**src/rtl/alu_sweep_sequencer_if.sv**
```systemverilog
// Handshake/bus bundle between the sweep sequencer, the mini-ALU mux and the
// result consumer.
interface alu_sweep_sequencer_if #(
  parameter int WIDTH = 5,
  parameter int SEL_W = 3
);
  logic             start;
  logic [WIDTH-1:0] op_a;
  logic [WIDTH-1:0] op_b;
  logic [WIDTH-1:0] mux_ina;
  logic [WIDTH-1:0] mux_inb;
  logic [SEL_W-1:0] mux_sel;
  logic [WIDTH-1:0] mux_out;
  logic             res_valid;
  logic             res_ready;
  logic [SEL_W-1:0] res_sel;
  logic [WIDTH-1:0] res_data;
  logic             busy;
  logic             done;

  modport master (
    input  start, op_a, op_b, mux_out, res_ready,
    output mux_ina, mux_inb, mux_sel, res_valid, res_sel, res_data, busy, done
  );

  modport slave (
    output start, op_a, op_b, mux_out, res_ready,
    input  mux_ina, mux_inb, mux_sel, res_valid, res_sel, res_data, busy, done
  );
endinterface

```
**src/rtl/alu_sweep_sequencer.sv**
```systemverilog
// Steps the mini-ALU mux select through NUM_OPS codes on latched operands and
// streams one {sel,result} record per code over a valid/ready handshake.
module alu_sweep_sequencer #(
  parameter int WIDTH       = 5,
  parameter int SEL_W       = 3,
  parameter int NUM_OPS     = 8,
  parameter int HOLD_CYCLES = 4
) (
  input  logic                 i_clk,
  input  logic                 i_rst,
  alu_sweep_sequencer_if.master io_seq
);

  // state | meaning
  // IDLE  | waiting for start
  // HOLD  | mux_sel settling; sample mux_out on terminal count
  // EMIT  | record presented, waiting for res_ready
  // FIN   | one-cycle done pulse
  typedef enum logic [1:0] {
    S_IDLE = 2'd0,
    S_HOLD = 2'd1,
    S_EMIT = 2'd2,
    S_FIN  = 2'd3
  } state_t;

  localparam int CNT_W = (HOLD_CYCLES > 1) ? $clog2(HOLD_CYCLES) : 1;
  localparam logic [CNT_W-1:0] HOLD_LOAD = CNT_W'(HOLD_CYCLES - 1);
  localparam logic [SEL_W-1:0] SEL_LAST  = SEL_W'(NUM_OPS - 1);

  state_t           r_state;
  state_t           w_state_nxt;
  logic [CNT_W-1:0] r_hold_cnt;
  logic [WIDTH-1:0] r_mux_ina;
  logic [WIDTH-1:0] r_mux_inb;
  logic [SEL_W-1:0] r_mux_sel;
  logic [SEL_W-1:0] r_res_sel;
  logic [WIDTH-1:0] r_res_data;
  logic             r_res_valid;
  logic             w_hold_tc;
  logic             w_last_sel;
  logic             w_xfer;

  // Hold timer is a down-counter; sampling happens on its terminal count.
  assign w_hold_tc  = (r_hold_cnt == '0);
  assign w_last_sel = (r_mux_sel == SEL_LAST);
  assign w_xfer     = r_res_valid && io_seq.res_ready;

  always_ff @(posedge i_clk) begin
    if (i_rst) r_state <= S_IDLE;
    else       r_state <= w_state_nxt;
  end

  always_comb begin
    w_state_nxt = r_state;
    case (r_state)
      S_IDLE: if (io_seq.start) w_state_nxt = S_HOLD;
      S_HOLD: if (w_hold_tc)    w_state_nxt = S_EMIT;
      S_EMIT: if (w_xfer)       w_state_nxt = w_last_sel ? S_FIN : S_HOLD;
      S_FIN:                    w_state_nxt = S_IDLE;
      default:                  w_state_nxt = S_IDLE;
    endcase
  end

  always_ff @(posedge i_clk) begin
    if (i_rst) begin
      r_hold_cnt  <= '0;
      r_mux_ina   <= '0;
      r_mux_inb   <= '0;
      r_mux_sel   <= '0;
      r_res_sel   <= '0;
      r_res_data  <= '0;
      r_res_valid <= 1'b0;
    end else begin
      case (r_state)
        S_IDLE: begin
          if (io_seq.start) begin
            r_mux_ina  <= io_seq.op_a;
            r_mux_inb  <= io_seq.op_b;
            r_mux_sel  <= '0;
            r_hold_cnt <= HOLD_LOAD;
          end
        end
        S_HOLD: begin
          if (w_hold_tc) begin
            r_res_data  <= io_seq.mux_out;
            r_res_sel   <= r_mux_sel;
            r_res_valid <= 1'b1;
          end else begin
            r_hold_cnt <= r_hold_cnt - 1'b1;
          end
        end
        S_EMIT: begin
          if (w_xfer) begin
            r_res_valid <= 1'b0;
            if (!w_last_sel) begin
              r_mux_sel  <= r_mux_sel + SEL_W'(1);
              r_hold_cnt <= HOLD_LOAD;
            end
          end
        end
        default: ;
      endcase
    end
  end

  assign io_seq.mux_ina   = r_mux_ina;
  assign io_seq.mux_inb   = r_mux_inb;
  assign io_seq.mux_sel   = r_mux_sel;
  assign io_seq.res_valid = r_res_valid;
  assign io_seq.res_sel   = r_res_sel;
  assign io_seq.res_data  = r_res_data;
  assign io_seq.busy      = (r_state != S_IDLE);
  assign io_seq.done      = (r_state == S_FIN);

endmodule

```
**src/flat_wrapper.sv**
```systemverilog
// flat-port wrapper written by rule: the top's interface ports become plain ports
module alu_sweep_sequencer_flat 
#(
  parameter int WIDTH       = 5,
  parameter int SEL_W       = 3,
  parameter int NUM_OPS     = 8,
  parameter int HOLD_CYCLES = 4
)
  (i_clk, i_rst, io_seq_start, io_seq_op_a, io_seq_op_b, io_seq_mux_out, io_seq_res_ready, io_seq_mux_ina, io_seq_mux_inb, io_seq_mux_sel, io_seq_res_valid, io_seq_res_sel, io_seq_res_data, io_seq_busy, io_seq_done);
  alu_sweep_sequencer_if #(.WIDTH(WIDTH), .SEL_W(SEL_W)) io_seq_i ();
  input  logic i_clk;
  input  logic i_rst;
  input wire logic [$bits(io_seq_i.start)-1:0] io_seq_start;
  input wire logic [$bits(io_seq_i.op_a)-1:0] io_seq_op_a;
  input wire logic [$bits(io_seq_i.op_b)-1:0] io_seq_op_b;
  input wire logic [$bits(io_seq_i.mux_out)-1:0] io_seq_mux_out;
  input wire logic [$bits(io_seq_i.res_ready)-1:0] io_seq_res_ready;
  output wire logic [$bits(io_seq_i.mux_ina)-1:0] io_seq_mux_ina;
  output wire logic [$bits(io_seq_i.mux_inb)-1:0] io_seq_mux_inb;
  output wire logic [$bits(io_seq_i.mux_sel)-1:0] io_seq_mux_sel;
  output wire logic [$bits(io_seq_i.res_valid)-1:0] io_seq_res_valid;
  output wire logic [$bits(io_seq_i.res_sel)-1:0] io_seq_res_sel;
  output wire logic [$bits(io_seq_i.res_data)-1:0] io_seq_res_data;
  output wire logic [$bits(io_seq_i.busy)-1:0] io_seq_busy;
  output wire logic [$bits(io_seq_i.done)-1:0] io_seq_done;
  assign io_seq_i.start = io_seq_start;
  assign io_seq_i.op_a = io_seq_op_a;
  assign io_seq_i.op_b = io_seq_op_b;
  assign io_seq_i.mux_out = io_seq_mux_out;
  assign io_seq_i.res_ready = io_seq_res_ready;
  assign io_seq_mux_ina = io_seq_i.mux_ina;
  assign io_seq_mux_inb = io_seq_i.mux_inb;
  assign io_seq_mux_sel = io_seq_i.mux_sel;
  assign io_seq_res_valid = io_seq_i.res_valid;
  assign io_seq_res_sel = io_seq_i.res_sel;
  assign io_seq_res_data = io_seq_i.res_data;
  assign io_seq_busy = io_seq_i.busy;
  assign io_seq_done = io_seq_i.done;
  alu_sweep_sequencer #(.WIDTH(WIDTH), .SEL_W(SEL_W), .NUM_OPS(NUM_OPS), .HOLD_CYCLES(HOLD_CYCLES)) u_core (.i_clk(i_clk), .i_rst(i_rst), .io_seq(io_seq_i));
endmodule
```
**config.mk**
```make
export PLATFORM = ihp-sg13g2
export DESIGN_NAME = alu_sweep_sequencer_flat
export DESIGN_NICKNAME = d
export VERILOG_FILES = /design/src/rtl/alu_sweep_sequencer_if.sv /design/src/rtl/alu_sweep_sequencer.sv /design/src/flat_wrapper.sv
export SDC_FILE = /design/constraint.sdc
export NUM_CORES = 1
export LEC_CHECK = 0
export ABC_AREA = 0
export BUFFER_PORTS_ARGS = -buffer_cell sg13g2_buf_4
export CORE_ASPECT_RATIO = 1.2
export CORE_UTILIZATION = 40
export DETAILED_ROUTE_END_ITERATION = 10
export PLACE_DENSITY = 0.68
export SLEW_MARGIN = 10
export SYNTH_ARGS = -nofsm -noshare
export SYNTH_HDL_FRONTEND = slang
export SYNTH_SLANG_ARGS = --single-unit
export TNS_END_PERCENT = 50
```
**constraint.sdc**
```tcl
create_clock -name i_clk -period 0.8 [get_ports i_clk]
set_input_delay 0.12 -clock i_clk [delete_from_list [all_inputs] [get_ports i_clk]]
set_output_delay 0.12 -clock i_clk [all_outputs]
set_load 0.03 [all_outputs]
```
Word-level counts from Yosys, hierarchy flattened
Index checks and enable logic that the tools add are counted.
{"block": "op_classes", "n_eq_ne": 9, "n_reduce_logical": 13, "mux": 17, "n_addsub": 2}
{"op": "$mux 2", "count": 8}
{"op": "$mux 3", "count": 3}
{"op": "$pmux 2 s4", "count": 1}
{"op": "$ne 2x2->1 const B", "count": 3}
{"op": "$pmux 2 s3", "count": 1}
{"op": "$pmux 3 s2", "count": 1}
{"op": "$reduce_and 3->1", "count": 2}
{"op": "$reduce_bool 2->1", "count": 3}
{"op": "$reduce_and 5->1", "count": 1}
{"op": "$eq 2x2->1 const B", "count": 2}
{"op": "$logic_not 2->1", "count": 2}
{"op": "$ne 2x1->1 const B", "count": 2}
{"op": "$reduce_and 2->1", "count": 2}
{"op": "$reduce_and 4->1", "count": 1}
{"op": "$add 3x1->3 const B", "count": 1}
{"op": "$eq 3x3->1 const B", "count": 1}
{"op": "$reduce_bool 3->1", "count": 1}
{"op": "$eq 2x1->1 const B", "count": 1}
{"op": "$mux 1", "count": 2}
{"op": "$pmux 1 s2", "count": 1}
{"op": "$sub 2x1->2 const B", "count": 1}
{"op": "$logic_and 1x1->1", "count": 1}
{"block": "totals", "in_bits": 19, "regBits": 26, "out_inout_bits": 24, "elab_cells": 49}

Longest topological paths before layout
Gate-level depths: netlist (run 1).
{"block": "depth", "depth_word": 4, "depth_mapped": 6, "depth_no_buf": 4}

Worst setup path before layout (run 1)
OpenSTA, ideal clock, no wires.
{"block": "synth_path", "kind": "register to register", "from": "register u_core.r_res_valid (netlist: u_core.io_seq.res_valid)", "to": "register u_core.r_mux_sel[1] (netlist: u_core.io_seq.mux_sel[1])", "arrival_time_ns": 0.716, "t_required_ns": 0.674, "path_slack_ns": -0.042, "path_stages_with_launch": 6, "setup_time_ns": 0.126, "path_buffers": 1, "synth_period_minus_slack_ns": 0.842, "cell_sequence": "dfrbpq_1 > and2_1 > buf_2 > a21o_1 > nand3_1 > a21oi_1"}
{"block": "synth_between", "elab_chain_len": 3}
{"item": "start: declaration", "line": "alu_sweep_sequencer.sv:38", "text": "logic r_res_valid;"}
{"item": "start signal: assignment", "line": "alu_sweep_sequencer.sv:72", "text": "r_res_valid <= 1'b0;"}
{"item": "start signal: assignment", "line": "alu_sweep_sequencer.sv:87", "text": "r_res_valid <= 1'b1;"}
{"item": "start signal: assignment", "line": "alu_sweep_sequencer.sv:94", "text": "r_res_valid <= 1'b0;"}
{"item": "$logic_and 1x1->1", "line": "alu_sweep_sequencer.sv:46", "text": "assign w_xfer = r_res_valid && io_seq.res_ready;"}
{"item": "$ne 2x1->1 (no source line)"}
{"item": "$reduce_and 4->1 (no source line)"}
{"item": "end signal: assignment", "line": "alu_sweep_sequencer.sv:96", "text": "r_mux_sel <= r_mux_sel + SEL_W'(1);"}
{"item": "end: declaration", "line": "alu_sweep_sequencer.sv:35", "text": "logic [SEL_W-1:0] r_mux_sel;"}
No other way between the ends.
A chain may end at the register's enable or synchronous reset.

Worst setup path in the final report (run 1)
{"block": "layout_path", "from": "register u_core.r_state[1]", "to": "register u_core.r_res_data[2] (netlist: u_core.io_seq.res_data[2])"}
{"block": "layout_between", "elab_chain_len": 2}
{"item": "start: declaration", "line": "alu_sweep_sequencer.sv:30", "text": "state_t r_state;"}
{"item": "start signal: assignment", "line": "alu_sweep_sequencer.sv:50", "text": "else r_state <= w_state_nxt;"}
{"item": "$eq 2x1->1", "line": "alu_sweep_sequencer.sv:74", "text": "case (r_state)"}
{"item": "$reduce_and 2->1 (no source line)"}
{"item": "end signal: assignment", "line": "alu_sweep_sequencer.sv:85", "text": "r_res_data <= io_seq.mux_out;"}
{"item": "end: declaration", "line": "alu_sweep_sequencer.sv:37", "text": "logic [WIDTH-1:0] r_res_data;"}
No other way between the ends.

==> results of run 1 <==
## path summary, 6_finish.rpt
path                                                             from                                endpoint  slack [ns]  cells after the start
worst max-delay path                   u_core.r_state[1]$_SDFFE_PP0P_  u_core.io_seq.res_data[2]$_SDFFE_PP0P_       -0.06                      5
worst min-delay path                                            i_rst   u_core.io_seq.mux_inb[2]$_SDFFE_PP0P_        0.07                      2
worst max register to register         u_core.r_state[1]$_SDFFE_PP0P_  u_core.io_seq.res_data[2]$_SDFFE_PP0P_       -0.06                      5
worst min register to register  u_core.io_seq.mux_ina[0]$_SDFFE_PP0P_   u_core.io_seq.mux_ina[0]$_SDFFE_PP0P_        0.30                      2
## cell usage after synthesis
cell / number / area [um^2]
a21o_1: 1 / 12.7
a21oi_1: 24 / 218
a221oi_1: 1 / 14.5
and2_1: 5 / 45.4
buf_1: 3 / 21.8
buf_2: 1 / 9.07
buf_4: 1 / 14.5
buf_8: 3 / 70.8
dfrbpq_1: 26 / 1270
inv_1: 2 / 10.9
nand2_1: 37 / 269
nand2_2: 1 / 10.9
nand2b_1: 2 / 18.1
nand2b_2: 1 / 14.5
nand3_1: 6 / 54.4
nand3b_1: 3 / 38.1
nor2_1: 8 / 58.1
nor2_2: 1 / 10.9
nor2b_1: 2 / 18.1
nor3_1: 1 / 9.07
nor3_2: 1 / 16.3
o21ai_1: 5 / 45.4
or2_1: 1 / 9.07
or3_2: 1 / 14.5
tiehi: 1 / 7.26
## sequential cells by signal (all words and copies together) (netlist names)
| name | flops |
|---|---|
| u_core.io_seq.res_data | 5 |
| u_core.r_hold_cnt | 2 |
| u_core.io_seq.mux_ina | 5 |
| u_core.io_seq.mux_sel | 3 |
| u_core.io_seq.mux_inb | 5 |
| u_core.io_seq.res_sel | 3 |
| u_core.io_seq.res_valid | 1 |
| u_core.r_state | 2 |
## worst max-delay path, stage by stage (launching register included)
cell and delay (ns):
dfrbpq_2 0.21, nand2b_2 0.13, nor3_2 0.14, buf_2 0.14
nand2_2 0.06, a21oi_2 0.06
## layout make-up
type | count | area (um^2) | share of cell area
clock buffers | 5 | 72.6 | 0.0205
clock inverters | 2 | 10.9 | 0.00308
inverters | 2 | 16.3 | 0.00462
multi-input cells | 101 | 1010 | 0.285
flip-flops and latches | 26 | 1280 | 0.363
tie cells | 26 | 189 | 0.0533
repair buffers | 70 | 960 | 0.271
## kinds of logic after synthesis
group	synth area share
buffers and inverters	0.0556
other	0.00318
DFF	0.558
AOI/OAI and AO/OA	0.127
and+or+nand+nor	0.257
## per-layer routing
layer	GRT usage	wire length [um]
Metal5	0	0
Metal3	0.0856	2010
Metal2	0.149	2770
Metal4	0	68
## report_power, final
part | internal [uW] | total (uW) | switching (uW)
sequential | 1900 | 1960 | 58.4
clock | 239 | 518 | 279
combinational | 375 | 732 | 357
## stage by stage
stage / setup slack, ns / hold WS (ns) / utilization / TNS [ns] / instance area [um^2]
global placement: -0.0564 / 0.271 / 0.578 / -0.309 / 3150
finish: -0.0571 / 0.0676 / 0.649 / -0.478 / 3540
detailed placement: -0.0597 / 0.275 / 0.578 / -0.538 / 3150
CTS: -0.0384 / 0.0625 / 0.625 / -0.279 / 3410
global route: -0.127 / 0.0599 / 0.649 / -1.97 / 3540
floorplan: 0.0101 / 0.226 / - / 0 / 2470
## timing repair
item,4_1_cts,5_1_grt
setup endpoints to repair,26,27
setup buffers,4,4
resized for setup,27,24
hold endpoints to repair,0,0
pin swaps,4,15
==> metrics.txt, run 1 <==
final setup fails 18; final non-filler cell total 232; Layout area overhead 54.9%; Core Area 5450 um^2; post-route minimum period 0.857 ns; Setup crit start kind flip-flop; Inst Count DP 217; Die X 104 um; Worst Path Max Fanout 4; DRT iter0 DRCs 113; first-pass GRT wire length 7.71 mm; max-slew violation count 0; clock-pin slew on the worst setup and hold paths 0.05 ns; via count of the first global-routing pass about 1200; synthesized area per cell 16.6 um^2; fmax roughly 1200 MHz; max-fanout violation count 0; Final Hold Viols 0; drt first pass iters 4; Layout Nets 251; most frequent cells in the layout buf_4 (45), tiehi (26), dfrbpq_1 (21), nand2_1 (19), nand2_2 (19); sequential element share of the synthesized area 0.558; most common cell after layout, fill and taps aside buf_4; number of port buffers 42; hold crit path type input port to flip-flop; Vias 1166; routed length per placed instance 20.9 um; Fill cells 270; GP Congestion 0.525; Setup crit end kind flip-flop; global route total overflow 0; Mapped Cells approximately 140; CTS tree done; initial antenna violation count 0; Synthesis Warnings 1; # Taps 0; Core Rows 21; ratio of final minimum period to clock period 1.07; total power 3210 uW; Cell Area, Synth ~2300 um^2; clock skew 0.00243 ns; largest net degree at the start of global routing 9; unrepaired setup endpoints after global routing true; leakage dissipation 0.147 uW; Die Ht 118 um; Tot GR Track Use 0.0568; DRC Markers 0; detailed-placement wirelength estimate 3.77 mm; Pwr Density 907 nW/um^2; Worst Max-Slew Pin Slew between 0.2 and 0.25 ns; ANT cells 0; io pins 43; Via-to-Cell Ratio 5.03; Antenna Nets Post-Route 0; die area approximately 12000 um^2; # hold bufs at CTS 0; violated checks setup timing; critical path class flip-flop to flip-flop; clock buffer depth 2; clock buffers created by TritonCTS 5; max_cap viols 0; Total Routed Length 4.85 mm; WP data required 0.87 ns; Setup WS post-layout -0.0571 ns; maximum vdd drop 7050 uV; Clock Root Buffer buf_4; H-tree Lvls 2; Arrival @ worst endpoint between 0.9 and 1 ns; post-synth cell types 25; worst skew pair latency 0.20 ns; relative slew slack 0.919; CTS sink cnt 26; share of post-route cells with drive strength above 1 0.453; Initial Utilization 0.419; Seq cells post-synth 26; outcome finished, violations left
Note: power is estimated with default switching activity, not from simulation.
==> run 2, diff against run 1 <==
--- a/config.mk
+++ b/config.mk
@@ -10,9 +10,8 @@
 export CORE_ASPECT_RATIO = 1.2
 export CORE_UTILIZATION = 40
 export DETAILED_ROUTE_END_ITERATION = 10
-export PLACE_DENSITY = 0.68
+export PLACE_DENSITY = 0.65
 export SLEW_MARGIN = 10
 export SYNTH_ARGS = -nofsm -noshare
 export SYNTH_HDL_FRONTEND = slang
 export SYNTH_SLANG_ARGS = --single-unit
-export TNS_END_PERCENT = 50
==> constraint.sdc (replaced) <==
create_clock -name i_clk -period 0.99 [get_ports i_clk]
set_input_delay 0.1485 -clock i_clk [delete_from_list [all_inputs] [get_ports i_clk]]
set_output_delay 0.1485 -clock i_clk [all_outputs]
set_load 0.03 [all_outputs]
==> run 2 against run 1 <==
Clock-buffer cell count unchanged. Register-to-register slack gained 0.16 ns. Critical path type is now flip-flop to primary output. Sequential power decreased by 19%. Clock skew hardly changed. The run now ends clean. Worst hold slack better by 0.039 ns.
==> metrics.txt, run 2 (synthesized netlist as in run 1, its figures left out) <==
DRT iter0 DRCs 37; outcome finished, final reports clean; Via-to-Cell Ratio 4.92; # hold bufs at CTS 0; final setup fails 0; clock-pin slew on the worst setup and hold paths ~0.050 ns; global route total overflow 0; max-slew violation count 0; unrepaired setup endpoints after global routing false; # Taps 0; io pins 43; largest net degree at the start of global routing 9; hold crit path type input port to flip-flop; via count of the first global-routing pass 1134; worst skew pair latency around 0.19 ns; TNS Setup 0 ns; Initial Utilization 0.419; leakage dissipation around 0.16 uW; drt first pass iters 4; critical path class flip-flop to primary output; most frequent cells in the layout buf_4 (48), nand2_1 (37), tiehi (26), dfrbpq_1 (25), a21oi_1 (24); share of post-route cells with drive strength above 1 0.269; clock skew 0.00226 ns; Layout Nets between 200 and 250; Core Area approximately 5400 um^2; post-place setup slack ~0.074 ns; Tot GR Track Use 0.0528; CTS sink cnt 26; CTS tree done; Antenna Nets Post-Route 0; Setup crit end kind primary output; Arrival @ worst endpoint just under 0.8 ns; post-route minimum period slightly above 0.9 ns; routed length per placed instance 20.0 um; Worst Max-Slew Pin Slew 0.171 ns; clock buffer depth 2; ratio of final minimum period to clock period 0.938; most common cell after layout, fill and taps aside buf_4; Worst Path Max Fanout 5; Die X 104 um; clock buffers created by TritonCTS 5; WP data required 0.84 ns; Die Ht between 100 and 150 um; H-tree Lvls 2; Pwr Density 765 nW/um^2; initial antenna violation count 0; max_cap viols 0; GP Congestion 0.510; number of port buffers between 40 and 50; first-pass GRT wire length 6.96 mm; relative slew slack 0.932; Total Routed Length about 4.3 mm; DRC Markers 0; Setup WS post-layout 0.0613 ns; maximum vdd drop roughly 11000 uV; Setup crit start kind flip-flop; ANT cells 0; Core Rows 21; Vias 1062; max-fanout violation count 0; fmax between 1000 and 1500 MHz; detailed-placement wirelength estimate 3.59 mm; Clock Root Buffer buf_4; die area roughly 12000 um^2; Final Hold Viols 0; Layout area overhead 37.7%
-- run 2: critical path: stages (launching register included) --
cell,delay (ns)
dfrbpq_1,0.24
buf_1,0.14
and2_1,0.11
buf_4,0.10
-- run 2: where the power goes --
group	switching, uW	internal [uW]	total (uW)
logic	225	188	413
registers	48.5	1530	1580
clock network	220	193	413
-- run 2: layout make-up --
type	count	area, um^2
Clock buffer	5	72.6
Clock inverter	2	10.9
Fill cell	297	2300
Inverter	2	10.9
Multi-Input combinational cell	101	878
Sequential cell	26	1280
Tie cell	26	189
Timing Repair Buffer	54	709
-- run 2: layer usage --
| metal | global-route usage | vias up | wire (um) |
|---|---|---|---|
| Metal5 | 0 | - | 0 |
| Metal3 | 0.0791 | 2 | 1930 |
| Metal1 | - | 605 | - |
| Metal4 | 0 | 0 | 22 |
| Metal2 | 0.140 | 455 | 2370 |
-- run 2: path summary, 6_finish.rpt --
kind / depth (start not counted) / to / start / slack, ns
hold / removal: 2 / u_core.io_seq.mux_inb[1]$_SDFFE_PP0P_ / i_rst / 0.11
hold reg to reg: 2 / u_core.io_seq.mux_inb[1]$_SDFFE_PP0P_ / u_core.io_seq.mux_inb[1]$_SDFFE_PP0P_ / 0.30
setup reg to reg: 5 / u_core.io_seq.res_data[0]$_SDFFE_PP0P_ / u_core.r_state[1]$_SDFFE_PP0P_ / 0.10
setup / recovery: 3 / io_seq_done / u_core.r_state[0]$_SDFFE_PP0P_ / 0.06
-- run 2: through the flow --
| step | instance area (um^2) | instances | power [uW] | util | hold WS, ns |
|---|---|---|---|---|---|
| after global placement | 3060 | 209 | 2010 | 0.561 | 0.287 |
| after floorplan | 2470 | 163 | 1860 | - | 0.254 |
| final | 3150 | 216 | 2410 | 0.577 | 0.107 |
| after CTS | 3140 | 216 | 2430 | 0.577 | 0.0982 |
| after global routing | 3150 | 216 | 2520 | 0.577 | 0.0940 |
| after detailed placement | 3060 | 209 | 2020 | 0.561 | 0.295 |
-- run 2: repair_timing --
item,4_1_cts,5_1_grt
setup buffers,0,0
resized for setup,0,2
endpoints found under the hold margin,0,0
endpoints found under the setup margin,0,8
==> run 3, diff against run 2 <==
==> constraint.sdc (replaced) <==
create_clock -name i_clk -period 0.9 [get_ports i_clk]
set_input_delay 0.135 -clock i_clk [delete_from_list [all_inputs] [get_ports i_clk]]
set_output_delay 0.135 -clock i_clk [all_outputs]
set_load 0.03 [all_outputs]
==> run 3 against run 2 <==
Worst setup slack got worse by 0.024 ns. Sequential share of layout area is 1.5 points lower. Sequential power increased by 10%. Sequential cell count did not move. Largest cell class unchanged.
==> metrics.txt, run 3 (synthesized netlist as in run 1, its figures left out) <==
outcome finished, final reports clean; clock buffers created by TritonCTS 5; max_cap viols 0; number of port buffers 42; Crit path depth 5; crit-path cells nand2b_2 -> or3_2 -> buf_8 -> nand2_1 -> a21oi_2; ANT cells 0; initial antenna violation count 0; most frequent cells in the layout buf_4 (48), nand2_1 (35), tiehi (26), dfrbpq_1 (24), a21oi_1 (22); largest net degree at the start of global routing 9; H-tree Lvls 2; R2R cell count 5; Arrival @ worst endpoint between 0.9 and 1 ns; ratio of final minimum period to clock period 0.959; leakage dissipation between 0.15 and 0.2 uW; unrepaired setup endpoints after global routing true; Total Routed Length about 4.7 mm; CP delay by family, top simple AND/OR/NAND/NOR gates; post-route minimum period ~0.86 ns; # Taps 0; Vias 1101; maximum vdd drop 4420 uV; Antenna Nets Post-Route 0; final setup fails 0; first-pass GRT wire length around 7.4 mm; Final Hold Viols 0; Die X 104 um; share of post-route cells with drive strength above 1 0.291; Layout area overhead 43.1%; worst skew pair latency 0.20 ns; Setup crit end kind flip-flop; Buffers & Inverters on Critical Path 1; hold crit path type input port to flip-flop; WP data required between 0.9 and 1 ns; CTS sink cnt 26; Core Area 5450 um^2; detailed-placement wirelength estimate 3.74 mm; Initial Utilization 0.419; drt first pass iters 3; most common cell after layout, fill and taps aside buf_4; fmax around 1200 MHz; Worst Path Max Fanout 8; Pwr Density 829 nW/um^2; clock buffer depth 2; CP max stage delay about 0.21 ns; Via-to-Cell Ratio 4.85; Worst Max-Slew Pin Slew 0.178 ns; DRC Markers 0; clock skew 0.00359 ns; worst hold stages 2; Layout Nets between 200 and 250; critical path class flip-flop to flip-flop; Setup crit start kind flip-flop; hold_ws 0.0957 ns; clock-pin slew on the worst setup and hold paths 0.05 ns; io pins 43; Die Ht 118 um; DRT iter0 DRCs 59; relative slew slack 0.929; Clock Root Buffer buf_4; global route total overflow 0; max-slew violation count 0; routed length per placed instance about 21 um; max-fanout violation count 0; GP Congestion 0.513; Fill cells 308; TNS Setup 0 ns; slowest stage cell, crit path dfrbpq_2; via count of the first global-routing pass 1137; die area 12200 um^2; Core Rows 21; Tot GR Track Use 0.0558; CTS tree done
-- run 3: changes by cell type in the layout (fill, tap and decap cells not counted), sizes merged --
cell	previous run	this run
buf	59	70
-- run 3: through the flow --
| step | instances | utilization | setup slack, ns | area, um^2 | power [uW] |
|---|---|---|---|---|---|
| global placement | 214 | 0.569 | 0.0237 | 3100 | 2220 |
| global route | 227 | 0.600 | -0.0205 | 3270 | 2840 |
| detailed placement | 214 | 0.569 | -0.0122 | 3100 | 2230 |
| finish | 227 | 0.600 | 0.0372 | 3270 | 2710 |
| floorplan | 163 | - | 0.0582 | 2470 | 2050 |
| CTS | 221 | 0.585 | 0.00892 | 3190 | 2700 |
-- run 3: path summary, 6_finish.rpt --
path                                              start                               endpoint  slack [ns]
hold reg to reg   u_core.io_seq.mux_ina[0]$_SDFFE_PP0P_  u_core.io_seq.mux_ina[0]$_SDFFE_PP0P_        0.30
hold / removal                                    i_rst      u_core.r_hold_cnt[1]$_SDFFE_PP0P_         0.1
setup reg to reg         u_core.r_state[1]$_SDFFE_PP0P_  u_core.io_seq.res_sel[2]$_SDFFE_PP0P_        0.04
setup / recovery         u_core.r_state[1]$_SDFFE_PP0P_  u_core.io_seq.res_sel[2]$_SDFFE_PP0P_        0.04
-- run 3: per-layer routing --
layer / global-route usage / up-vias / wire (um)
Metal5: 0 / - / 0
Metal1: - / 632 / -
Metal2: 0.152 / 457 / 2590
Metal3: 0.0806 / 12 / 2000
Metal4: 0 / 0 / 59
-- run 3: worst register-to-register path: cells and delay by family, from the launching register on --
kind | cells | stage delay (ns)
and+or+nand+nor | 3 | 0.37
DFF | 1 | 0.21
buffers and inverters | 1 | 0.09
AOI/OAI and AO/OA | 1 | 0.06
-- run 3: final cells by class --
cell class,count,area [um^2],share of cell area
Clock buffer,5,72.6,0.0222
Clock inverter,2,10.9,0.00333
Inverter,2,10.9,0.00333
Multi-Input combinational cell,101,902,0.276
Sequential cell,26,1280,0.391
Tie cell,26,189,0.0577
Timing Repair Buffer,65,807,0.247
-- run 3: report_power, final --
group | switching [uW] | internal (uW)
registers | 52.0 | 1690
clock network | 246 | 212
logic | 269 | 243
total | 567 | 2140
-- run 3: what timing repair did --
action	in CTS	in global routing
hold buffers	0	0
setup buffers	0	6
resized for setup	3	9
endpoints found under the setup margin	18	19
pin swaps	0	2
endpoints found under the hold margin	0	0
